<file path="config.mk">
export PLATFORM = asap7
export DESIGN_NAME = eight_bit_seq_arr_multplr
export DESIGN_NICKNAME = d
export VERILOG_FILES = /design/src/rtl/multplr_pkg.sv /design/src/rtl/four_bit_comb_arr_multplr.sv /design/src/rtl/eight_bit_seq_arr_multplr.sv
export SDC_FILE = /design/constraint.sdc
export NUM_CORES = 1
export LEC_CHECK = 0
export BUFFER_PORTS_ARGS = -buffer_cell BUFx4_ASAP7_75t_R
export CORE_MARGIN = 3
export CORE_UTILIZATION = 43
export CORNER = TC
export DETAILED_ROUTE_END_ITERATION = 7
export PLACE_DENSITY = 0.73
export SYNTH_ARGS = -nofsm -noshare
export SYNTH_HDL_FRONTEND = slang
export SYNTH_HIERARCHICAL = 1
export SYNTH_MINIMUM_KEEP_SIZE = 0
export SYNTH_SLANG_ARGS = --single-unit
</file>
<file path="constraint.sdc">
# times in ps, capacitances in fF
create_clock -name clk -period 780 [get_ports clk]
set_input_delay 78 -clock clk [delete_from_list [all_inputs] [get_ports clk]]
set_output_delay 78 -clock clk [all_outputs]
set_load 1 [all_outputs]
</file>
<file path="src/rtl/multplr_pkg.sv">
// ---------------------------------------------------------------------------
// multplr_pkg
// Shared constants for the sequential 8x8 multiplier:
//   - FSM state encoding (IDLE / MUL / DONE)
//   - operand and nibble widths
//   - number of accumulation steps and the per-step shift amount
// ---------------------------------------------------------------------------
package multplr_pkg;

    localparam int OP_W  = 8;   // operand width
    localparam int NIB_W = 4;   // width of one array-multiplier operand
    localparam int STEPS = 4;   // nibble-pair products per operation

    localparam logic [1:0] ST_IDLE = 2'd0;
    localparam logic [1:0] ST_MUL  = 2'd1;
    localparam logic [1:0] ST_DONE = 2'd2;

    // Left shift applied to the partial product of each step:
    // lo*lo -> 0, hi*lo -> 4, lo*hi -> 4, hi*hi -> 8.
    function automatic logic [3:0] step_shift(input logic [1:0] step);
        logic [3:0] sh;
        case (step)
            2'd0:    sh = 4'd0;
            2'd1:    sh = 4'd4;
            2'd2:    sh = 4'd4;
            default: sh = 4'd8;
        endcase
        return sh;
    endfunction

endpackage

</file>
<file path="src/rtl/four_bit_comb_arr_multplr.sv">
// ---------------------------------------------------------------------------
// four_bit_comb_arr_multplr
// Purely combinational 4x4 unsigned array multiplier.
// Ports:
//   a_i [3:0]  multiplier nibble
//   b_i [3:0]  multiplicand nibble
//   p_o [7:0]  unsigned product a_i * b_i
// ---------------------------------------------------------------------------
module four_bit_comb_arr_multplr
    import multplr_pkg::*;
(
    input  logic [NIB_W-1:0]   a_i,
    input  logic [NIB_W-1:0]   b_i,
    output logic [2*NIB_W-1:0] p_o
);

    // One AND row per multiplicand bit, each row offset by its bit position,
    // summed down the array.
    always_comb begin
        // NOTE: every combinational output gets a default first so no path
        // leaves it unassigned and no latch is inferred.
        p_o = '0;
        for (int i = 0; i < NIB_W; i++) begin
            p_o = p_o + ({{NIB_W{1'b0}}, a_i & {NIB_W{b_i[i]}}} << i);
        end
    end

endmodule

</file>
<file path="src/rtl/eight_bit_seq_arr_multplr.sv">
// ---------------------------------------------------------------------------
// eight_bit_seq_arr_multplr
// Sequential 8x8 unsigned multiplier that reuses one 4x4 array multiplier
// over four cycles, shift-accumulating the nibble products into 16 bits.
// Ports:
//   clk        rising-edge clock
//   rst        synchronous, active-high reset
//   in_valid   operand pair on a/b is valid
//   in_ready   operands accepted (IDLE only, low during reset)
//   a, b       8-bit unsigned operands
//   out_valid  product holds a finished result (DONE)
//   out_ready  consumer takes the result
//   product    registered 16-bit accumulator / result
// ---------------------------------------------------------------------------
module eight_bit_seq_arr_multplr
    import multplr_pkg::*;
(
    input  logic            clk,
    input  logic            rst,
    input  logic            in_valid,
    output logic            in_ready,
    input  logic [OP_W-1:0] a,
    input  logic [OP_W-1:0] b,
    output logic            out_valid,
    input  logic            out_ready,
    output logic [15:0]     product
);

    logic [1:0]         state_q, state_d;
    logic [1:0]         step_q,  step_d;
    logic [OP_W-1:0]    a_q,     a_d;
    logic [OP_W-1:0]    b_q,     b_d;
    logic [15:0]        acc_q,   acc_d;

    logic [NIB_W-1:0]   nib_a;
    logic [NIB_W-1:0]   nib_b;
    logic [2*NIB_W-1:0] pp;

    // Step bit 0 picks the high nibble of a, step bit 1 the high nibble of b,
    // giving the order lo*lo, hi*lo, lo*hi, hi*hi.
    always_comb begin
        nib_a = step_q[0] ? a_q[OP_W-1:NIB_W] : a_q[NIB_W-1:0];
        nib_b = step_q[1] ? b_q[OP_W-1:NIB_W] : b_q[NIB_W-1:0];
    end

    four_bit_comb_arr_multplr u_arr (
        .a_i (nib_a),
        .b_i (nib_b),
        .p_o (pp)
    );

    always_comb begin
        state_d = state_q;
        step_d  = step_q;
        a_d     = a_q;
        b_d     = b_q;
        acc_d   = acc_q;

        case (state_q)
            ST_IDLE: begin
                if (in_valid) begin
                    a_d     = a;
                    b_d     = b;
                    acc_d   = '0;
                    step_d  = '0;
                    state_d = ST_MUL;
                end
            end
            ST_MUL: begin
                // pp is zero-extended before the shift; 255*255 fits in 16 bits.
                acc_d  = acc_q + ({8'h00, pp} << step_shift(step_q));
                step_d = step_q + 2'd1;
                if (step_q == 2'(STEPS - 1)) begin
                    state_d = ST_DONE;
                end
            end
            ST_DONE: begin
                if (out_ready) begin
                    state_d = ST_IDLE;
                end
            end
            default: begin
                state_d = ST_IDLE;
            end
        endcase
    end

    always_ff @(posedge clk) begin
        // NOTE: sequential state uses non-blocking assignments so every
        // register samples its pre-edge value regardless of statement order.
        if (rst) begin
            // NOTE: the operand registers are reset along with the control
            // state; they are only read in MUL, so this just keeps them tidy.
            state_q <= ST_IDLE;
            step_q  <= '0;
            a_q     <= '0;
            b_q     <= '0;
            acc_q   <= '0;
        end else begin
            state_q <= state_d;
            step_q  <= step_d;
            a_q     <= a_d;
            b_q     <= b_d;
            acc_q   <= acc_d;
        end
    end

    // in_ready is gated by rst so nothing is offered while reset is applied.
    assign in_ready  = (state_q == ST_IDLE) && !rst;
    assign out_valid = (state_q == ST_DONE);
    assign product   = acc_q;

endmodule

</file>
==> out/metrics.yaml, run 1 <==
outcome:
  status: "complete, no violations"
finish:
  diodes: 0
  post-route-cell-area_um2: 56.3
  final_core_util: 0.513
  nFillCells: 563
  drive_gt1_frac: 0.479
  nets: 475
  regArea_um2: 10.5
  multi_input_area_um2: 35.8
  synthToLayoutAreaGrowth_pct: 13.9
timing:
  finalSetupViolations: 0
  holdWs_ps: 42.5
  setup-tns-final_ps: 0
  min_period_ps: 754
  grt_setup_unrepaired: "false"
  fin_worst_skew_ps: 3.65
  hold_viol: 0
  period_share: 0.966
  drv_slew: 0
  slew_headroom: 0.139
  worst_pin_slew_ps: 276
  max_freq_mhz: 1330
synthesis:
  ys.flop_type: "DFFHQNx1"
  synthAdderAreaFrac: 0.0445
  async_reset_ff_frac: 0
  yosys.area_share.simple: 0.283
  synth_compound_area_frac: 0.278
  synth.distinct_cells: 39
  yosysTopAreaCell: "DFFHQNx1"
  avgSynthCellArea_um2: 0.121
  synth_area_leaders: "DFFHQNx1 (21%), XNOR2x2 (10%), AND2x2 (9.2%)"
  synth_cells: 408
  yosysMostFrequentCell: "AND2x2"
  synth_warnings: 33
  synth.top_cell.area_share: 0.212
  yosysSeqAreaShare: 0.212
  synthTopCellsByCount: "AND2x2 (52), NAND2x1 (39), DFFHQNx1 (36)"
  synth-seq-cells: 36
  synth_comb_area_leader: "simple AND/OR/NAND/NOR gates"
  synth_fp_nets: 433
  synth.cell_area_um2: 49.5
  synth-xor-area-share: 0.118
clocking:
  clkSinkCount: 36
  clk_latency_ps: 58
  cts_made_buffers: 5
  path_clk_slew_ps: 26
  cts_tree: "built"
  h-tree-depth: 2
  ctsLongestPathBuffers: 2
  cts-hold-fix-buffers: 0
  root_buffer: "BUFx4"
route:
  drt-pass1-iter-count: 3
  vias: 3753
  vias_per_cell: 7.12
  antenna_left: 0
  avgRoutedWirePerCell_um: 2.08
  routed_wl_mm: 1.10
  post-route-drc-count: 0
  drt_iter0_markers: 129
die:
  core_um2: 110
  die_area_um2: 280
  start_util: 0.451
  fp-row-count: 38
  die_w_um: 16.7
  io_pins: 38
  die_h_um: 16.7
setup_path:
  end_kind: "flip-flop"
  critical_path_arrival_ps: 810
  startpoint_type: "flip-flop"
  startpoint: "step_q[0]"
  r2r_cells: 23
  path_max_fanout: 7
  crit-reg2reg-launch: "step_q[0]"
  crit_required_ps: 837
  crit_type: "flip-flop to flip-flop"
global_route:
  grt_pass1_wl_mm: 1.72
  grt_max_degree: 34
  grt_pass1_vias: 3430
  grt_overflow: 0
  grt_usage: 0.0457
run:
  cap_violations: 0
hold_path:
  min-delay-start: "rst"
  hold_path_class: "input pin to flip-flop"
  min_path_cells: 2
place:
  place_congestion: 0.530
  portBuffers: 37
  placed_area_um2: 54.6
  hpwl_um: 868
pwr:
  power_leakage_nw: 56.4
  irDropWorstVdd_uv: 1130
  p_per_area_mw_per_mm2: 2960
  fin_total_pwr_mw: 0.167
==> cell families after synthesis <==
family,Yosys count
simple gates,155
compound gates,112
buf+inv,55
xor+xnor,36
flops,36
fa+ha+maj,14
==> critical path: stages, from the launching register on <==
cell and delay (ps):
DFFHQNx1 71, AND2x2 33, AOI21x1 15, AND2x2 25
AND3x1 25, INVx1 14, FAx1 27, XNOR2x2 43
FAx1 56, INVx1 20, AND2x2 26, FAx1 32
MAJx2 38, MAJx2 23, INVx1 14, NAND2x1 17
OA21x2 28, OA21x2 23, XNOR2x2 45, OR5x1 54
NAND3x1 23, AO221x1 31, XNOR2x2 35, AO32x1 31
==> where the power goes <==
part	leakage (nW)	internal, mW	switching [mW]
clock	1.19	0.0202	0.0221
combinational	47.2	0.0307	0.0320
sequential	8.03	0.0585	0.00310
total	56.4	0.109	0.0572
==> worst paths after layout <==
kind / endpoint / slack, ps
worst max-delay path: product[12] / 26
worst max register to register: product[12] / 26
worst min register to register: product[1] / 75
worst min-delay path: state_q[1] / 43
==> repair_timing <==
action	CTS	global route
gates resized for setup	0	1
setup buffers	0	8
endpoints found under the setup margin	0	5
==> per-stage QoR <==
step                setup WS [ps]  std cells
finish                       26.3        527
global route                 1.08        527
CTS                          9.64        519
detailed placement           13.0        511
global placement             30.0        511
floorplan                   0.299        408
==> cell usage in the layout (no fill, tap or decap), types with 9 or more instances in the layout <==
cell / synthesis / routed
BUFx3: 1 / 15
AND2x2: 52 / 52
DFFHQNx1: 36 / 36
BUFx4: 0 / 42
AO21x1: 18 / 18
AND3x1: 16 / 16
AOI21x1: 15 / 15
OR3x1: 16 / 16
MAJx2: 9 / 9
NOR2x1: 12 / 12
INVx1: 33 / 33
OA211x2: 27 / 27
OA21x2: 14 / 14
XNOR2x2: 32 / 32
NAND2x1: 39 / 39
==> sequential cells by signal, summed over array words and instances, names as in the netlist <==
name     flops
product     16
state_q      2
b_q          8
a_q          8
step_q       2
==> area by class of cell <==
cell class,count,share of cell area
clock inverter,1,0.00207
tap,76,0.0394
timing repair buffer,53,0.0924
clock buffer,7,0.0148
sequential,36,0.186
multi-input combinational,317,0.635
inverter,37,0.0298
==> layer usage <==
metal | track usage | routed length [um] | vias up
M1 | - | - | 1487
M2 | 0.0980 | 415 | 2070
M3 | 0.0929 | 540 | 170
M4 | 0.0229 | 125 | 26
M5 | 0.00647 | 16 | 0
M6 | 0 | 0 | 0
M7 | 0 | 0 | -
Power figures use the tool's default switching activity.
==> inputs of run 2 (changes only) <==
--- a/config.mk
+++ b/config.mk
@@ -9,6 +9,7 @@
 export CORE_MARGIN = 3
 export CORE_UTILIZATION = 43
 export CORNER = TC
+export CTS_BUF_LIST = BUFx16f_ASAP7_75t_R
 export DETAILED_ROUTE_END_ITERATION = 7
 export PLACE_DENSITY = 0.73
 export SYNTH_ARGS = -nofsm -noshare
==> run 2 against run 1 <==
  * Sequential power grew 1%
  * Cell count grew 0.19%
  * Sequential share of layout area shrank 0.32 points
  * Flip-flop and latch count is the same
  * Worst setup slack lost 0.59 ps
  * Maximum frequency is essentially flat
  * Highest routed layer unchanged
  * Count of clock-buffer cells in the layout shrank 2
==> out/metrics.yaml, run 2 (synthesis gave the netlist of run 1 again) <==
setup_path:
  max_stage_delay_ps: 60
  critical_path.top_delay_family: "adder cells"
  path_max_fanout: 12
  end_kind: "flip-flop"
  critical_path_arrival_ps: 789
  worstSetupPathDepth: 23
  r2r_cells: 23
  cpMaxStageDelayCell: "DFFHQNx1"
  crit-reg2reg-launch: "step_q[1]"
  crit_required_ps: 815
  cp_num_buf_inv: 5
  startpoint: "step_q[1]"
  crit_top_cell: "XNOR2x2"
  crit_chain: "INVx1 -> BUFx4f -> AOI21x1 -> BUFx3 -> AND2x2 -> XNOR2x2 -> XNOR2x2 -> FAx1 -> INVx1 -> AND2x2 -> FAx1 -> MAJx2 -> MAJx2 -> INVx1 -> NAND2x1 -> OA21x2 -> OA21x2 -> XNOR2x2 -> OR5x1 -> NAND3x1 -> AO221x1 -> XNOR2x2 -> AO32x1"
  startpoint_type: "flip-flop"
  crit_type: "flip-flop to flip-flop"
timing:
  setup-tns-final_ps: 0
  hold_viol: 0
  period_share: 0.967
  finalSetupViolations: 0
  worst_pin_slew_ps: 276
  fin_worst_skew_ps: 4.05
  slew_headroom: 0.137
  setup_ws_ps: 25.7
  max_freq_mhz: 1330
  holdWs_ps: 62.3
  min_period_ps: 754
  drv_slew: 0
pwr:
  power_leakage_nw: 58.2
  p_int_mw: 0.136
  switching_share: 0.312
  p_per_area_mw_per_mm2: 3450
  irDropWorstVdd_uv: 1600
  clkPwrFrac: 0.368
  pwr-share-seq: 0.316
  fin_total_pwr_mw: 0.198
  switchingPower_mw: 0.0618
  power_frac_comb: 0.316
clocking:
  root_buffer: "BUFx16f"
  cts-hold-fix-buffers: 0
  clk_latency_ps: 43
  cts_tree: "built"
  h-tree-depth: 2
  clkSinkCount: 36
  ctsLongestPathBuffers: 2
  cts_made_buffers: 5
  path_clk_slew_ps: 12
route:
  vias: 3755
  post-route-drc-count: 0
  wl_m2_um: 406
  vias_per_cell: 7.11
  avgRoutedWirePerCell_um: 2.07
  routed_wl_mm: 1.09
  drt-pass1-iter-count: 4
  m3_length_um: 540
  antenna_left: 0
  drt_iter0_markers: 131
  wl_m4_um: 129
global_route:
  grt_usage: 0.0458
  grt_max_degree: 34
  grt.busiest_layer: "M2"
  grt_overflow: 0
  grt_util_m3: 0.0934
  grt_use_m2: 0.0978
  grt_pass1_vias: 3430
  m4_usage: 0.0224
  grt_pass1_wl_mm: 1.72
place:
  portBuffers: 37
  place_congestion: 0.530
  placed_cells: 511
  dp_slack_ps: 13.0
  hpwl_um: 868
finish:
  final_cell_count_no_fill: 528
  diodes: 0
  synthToLayoutAreaGrowth_pct: 15.8
  drive_gt1_frac: 0.480
  mostFrequentLayoutCell: "AND2x2"
  mostFrequentLayoutCells: "AND2x2 (52), NAND2x1 (39), BUFx4 (37)"
  largest_reg_flops: 16
  nets: 476
die:
  io_pins: 38
  core_um2: 110
  die_area_um2: 280
  die_h_um: 16.7
  start_util: 0.451
  die_w_um: 16.7
  fp-row-count: 38
hold_path:
  min-delay-start: "rst"
  min_path_cells: 2
  hold_path_class: "input pin to flip-flop"
run:
  cap_violations: 0
outcome:
  status: "complete, no violations"
[run 2: timing repair]
item | CTS | global route
endpoints found under the setup margin | 0 | 4
resized for setup | 0 | 1
setup buffers | 0 | 9
[run 2: cell type report]
| type | instances | area [um^2] |
|---|---|---|
| Fill cell | 557 | 52.4 |
| Clock inverter | 3 | 0.233 |
| Timing Repair Buffer | 54 | 5.29 |
| Tap cell | 76 | 2.22 |
| Inverter | 37 | 1.68 |
| Sequential cell | 36 | 10.5 |
| Multi-Input combinational cell | 317 | 35.8 |
| Clock buffer | 5 | 1.60 |
[run 2: worst register-to-register path, stage delays in order, from the launching register on]
cell and delay, ps:
DFFHQNx1 60, INVx1 20, BUFx4f 31, AOI21x1 19
BUFx3 26, AND2x2 24, XNOR2x2 36, XNOR2x2 32
FAx1 56, INVx1 19, AND2x2 26, FAx1 32
MAJx2 38, MAJx2 24, INVx1 14, NAND2x1 17
OA21x2 29, OA21x2 23, XNOR2x2 45, OR5x1 55
NAND3x1 22, AO221x1 33, XNOR2x2 35, AO32x1 31
[run 2: per-stage QoR]
stage / utilization / area [um^2]
2_1_floorplan: - / 49.5
3_3_place_gp: 0.498 / 54.6
3_5_place_dp: 0.498 / 54.6
4_1_cts: 0.515 / 56.5
5_1_grt: 0.522 / 57.3
6_report: 0.522 / 57.3
[run 2: final timing paths]
check	slack [ps]	to
setup / recovery	26	product[12]
hold / removal	62	state_q[1]
setup reg to reg	26	product[12]
hold reg to reg	76	product[1]
[run 2: metal layers]
| metal | part of all wire | vias up |
|---|---|---|
| M6 | 0 | 0 |
| M7 | 0 | - |
| M1 | - | 1489 |
| M2 | 0.37 | 2044 |
| M3 | 0.49 | 196 |
| M4 | 0.12 | 26 |
| M5 | 0.015 | 0 |
[run 2: power groups by stage]
stage                     Combinational [mW]  Sequential, mW  Clock [mW]
after global placement                0.0594          0.0639           0
after global routing                  0.0654          0.0627      0.0752
after floorplan                       0.0514          0.0633           0
final                                 0.0625          0.0625      0.0728
after detailed placement              0.0600          0.0640           0
after CTS                             0.0602          0.0626      0.0734
==> inputs of run 3 (changes only) <==
--- a/config.mk
+++ b/config.mk
@@ -11,6 +11,7 @@
 export CORNER = TC
 export CTS_BUF_LIST = BUFx16f_ASAP7_75t_R
 export DETAILED_ROUTE_END_ITERATION = 7
+export GPL_TIMING_DRIVEN = 0
 export PLACE_DENSITY = 0.73
 export SYNTH_ARGS = -nofsm -noshare
 export SYNTH_HDL_FRONTEND = slang
==> run 3 against run 2 <==
  * Maximum frequency fell by 2.0%
  * Non-clock buffer count rose by 25
  * First-iteration DRC count fell by 30%
  * Cell count rose by 4.5%
==> out/metrics.yaml, run 3 (synthesis gave the netlist of run 1 again) <==
outcome:
  status: "complete, no violations"
place:
  hpwl_um: 883
  place_congestion: 0.556
  portBuffers: 36
  dp_slack_ps: -58.3
setup_path:
  end_kind: "flip-flop"
  startpoint_type: "flip-flop"
  crit_required_ps: 815
  crit_type: "flip-flop to flip-flop"
  critical_path_arrival_ps: 805
  path_max_fanout: 10
timing:
  drv_slew: 0
  finalSetupViolations: 0
  period_share: 0.987
  max_freq_mhz: 1300
  worst_pin_slew_ps: 119
  setup_ws_ps: 10.1
  min_period_ps: 770
  fin_worst_skew_ps: 2.75
  slew_headroom: 0.629
  hold_viol: 0
  grt_setup_unrepaired: "true"
global_route:
  grt_overflow: 0
  grt_pass1_wl_mm: 1.76
  grt_max_degree: 11
  grt_pass1_vias: 3654
  grt_usage: 0.0471
finish:
  mostFrequentLayoutCells: "AND2x2 (50), NAND2x1 (39), BUFx4 (36)"
  largest_reg_flops: 16
  drive_gt1_frac: 0.515
  synthToLayoutAreaGrowth_pct: 20.9
  final_core_util: 0.545
  diodes: 0
  nets: 501
  mostFrequentLayoutCell: "AND2x2"
clocking:
  h-tree-depth: 2
  root_buffer: "BUFx16f"
  path_clk_slew_ps: 11
  cts_made_buffers: 5
  cts-hold-fix-buffers: 0
  clk_latency_ps: 41
  ctsLongestPathBuffers: 2
  clkSinkCount: 36
  cts_tree: "built"
route:
  drt_iter0_markers: 92
  vias_per_cell: 7.05
  antenna_left: 0
  avgRoutedWirePerCell_um: 2.03
  wl_m2_um: 396
  vias: 3889
  wl_m4_um: 135
  drt-pass1-iter-count: 4
  post-route-drc-count: 0
  routed_wl_mm: 1.12
  m3_length_um: 572
pwr:
  irDropWorstVdd_uv: 1550
  power_leakage_nw: 62.8
  fin_total_pwr_mw: 0.200
  p_per_area_mw_per_mm2: 3350
die:
  fp-row-count: 38
  die_area_um2: 280
  die_h_um: 16.7
  start_util: 0.451
  die_w_um: 16.7
  core_um2: 110
  io_pins: 38
run:
  cap_violations: 0
hold_path:
  hold_path_class: "input pin to flip-flop"
[run 3: changes by cell type in the layout (fill, tap and decap cells not counted), moves of 2 or more]
cell    change
AND2x2      -2
INVx2       +2
INVx1       -2
BUFx3       +9
BUFx6f      +4
AND2x4      +2
BUFx2      +12
[run 3: layer usage]
metal,GRT usage,up-vias,share of wire
M4,0.0230,21,0.12
M7,0,-,0
M6,0,0,0
M3,0.100,206,0.51
M5,0.00731,0,0.013
M1,-,1536,-
M2,0.0959,2126,0.35
[run 3: final timing paths]
path,start,endpoint,slack (ps),cells past startpoint
max,step_q[1],product[12],10,23
min,rst,state_q[1],63,2
max reg2reg,step_q[1],product[12],10,23
min reg2reg,product[15],product[15],76,2
[run 3: stage by stage]
| step | hold slack [ps] | setup TNS, ps | std cells | cell area, um^2 |
|---|---|---|---|---|
| CTS | 62.3 | 0 | 537 | 58.2 |
| finish | 63.4 | 0 | 552 | 59.8 |
| floorplan | 72.6 | 0 | 408 | 49.5 |
| detailed placement | 76.9 | -356 | 520 | 55.3 |
| global placement | 75.1 | -275 | 520 | 55.3 |
| global route | 63.6 | -36.0 | 552 | 59.8 |
[run 3: power breakdown]
group	total, mW	internal (mW)	switching (mW)
combinational	0.0689	0.0349	0.0339
clock	0.0691	0.0448	0.0243
sequential	0.0624	0.0596	0.00282
[run 3: timing repair]
item,CTS,global route
gates resized for setup,9,6
setup buffers,10,15
pin swaps,7,19
gates cloned,0,0
setup endpoints to repair,9,8
[run 3: layout make-up]
class | count | area (um^2)
timing repair buffer | 61 | 5.86
tap | 76 | 2.22
inverter | 37 | 1.71
clock inverter | 2 | 0.117
fill | 558 | 49.9
clock buffer | 5 | 1.60
sequential | 36 | 10.5
multi-input combinational | 317 | 35.9
buffer | 18 | 1.84
[run 3: critical path, stage by stage, from the launching register on]
cell and delay, ps:
DFFHQNx2 63, INVx2 16, BUFx4f 29, AOI21x1 22, AND2x2 25, AND3x1 25
INVx1 13, FAx1 26, XNOR2x2 45, FAx1 59, INVx1 19, AND2x2 26
FAx1 26, XOR2x2 43, XNOR2x2 38, AND2x4 22, AO21x1 25, AOI21x1 17
XNOR2x2 39, OR5x1 49, NAND3x1 29, AO221x1 36, XNOR2x2 36, AO32x1 29
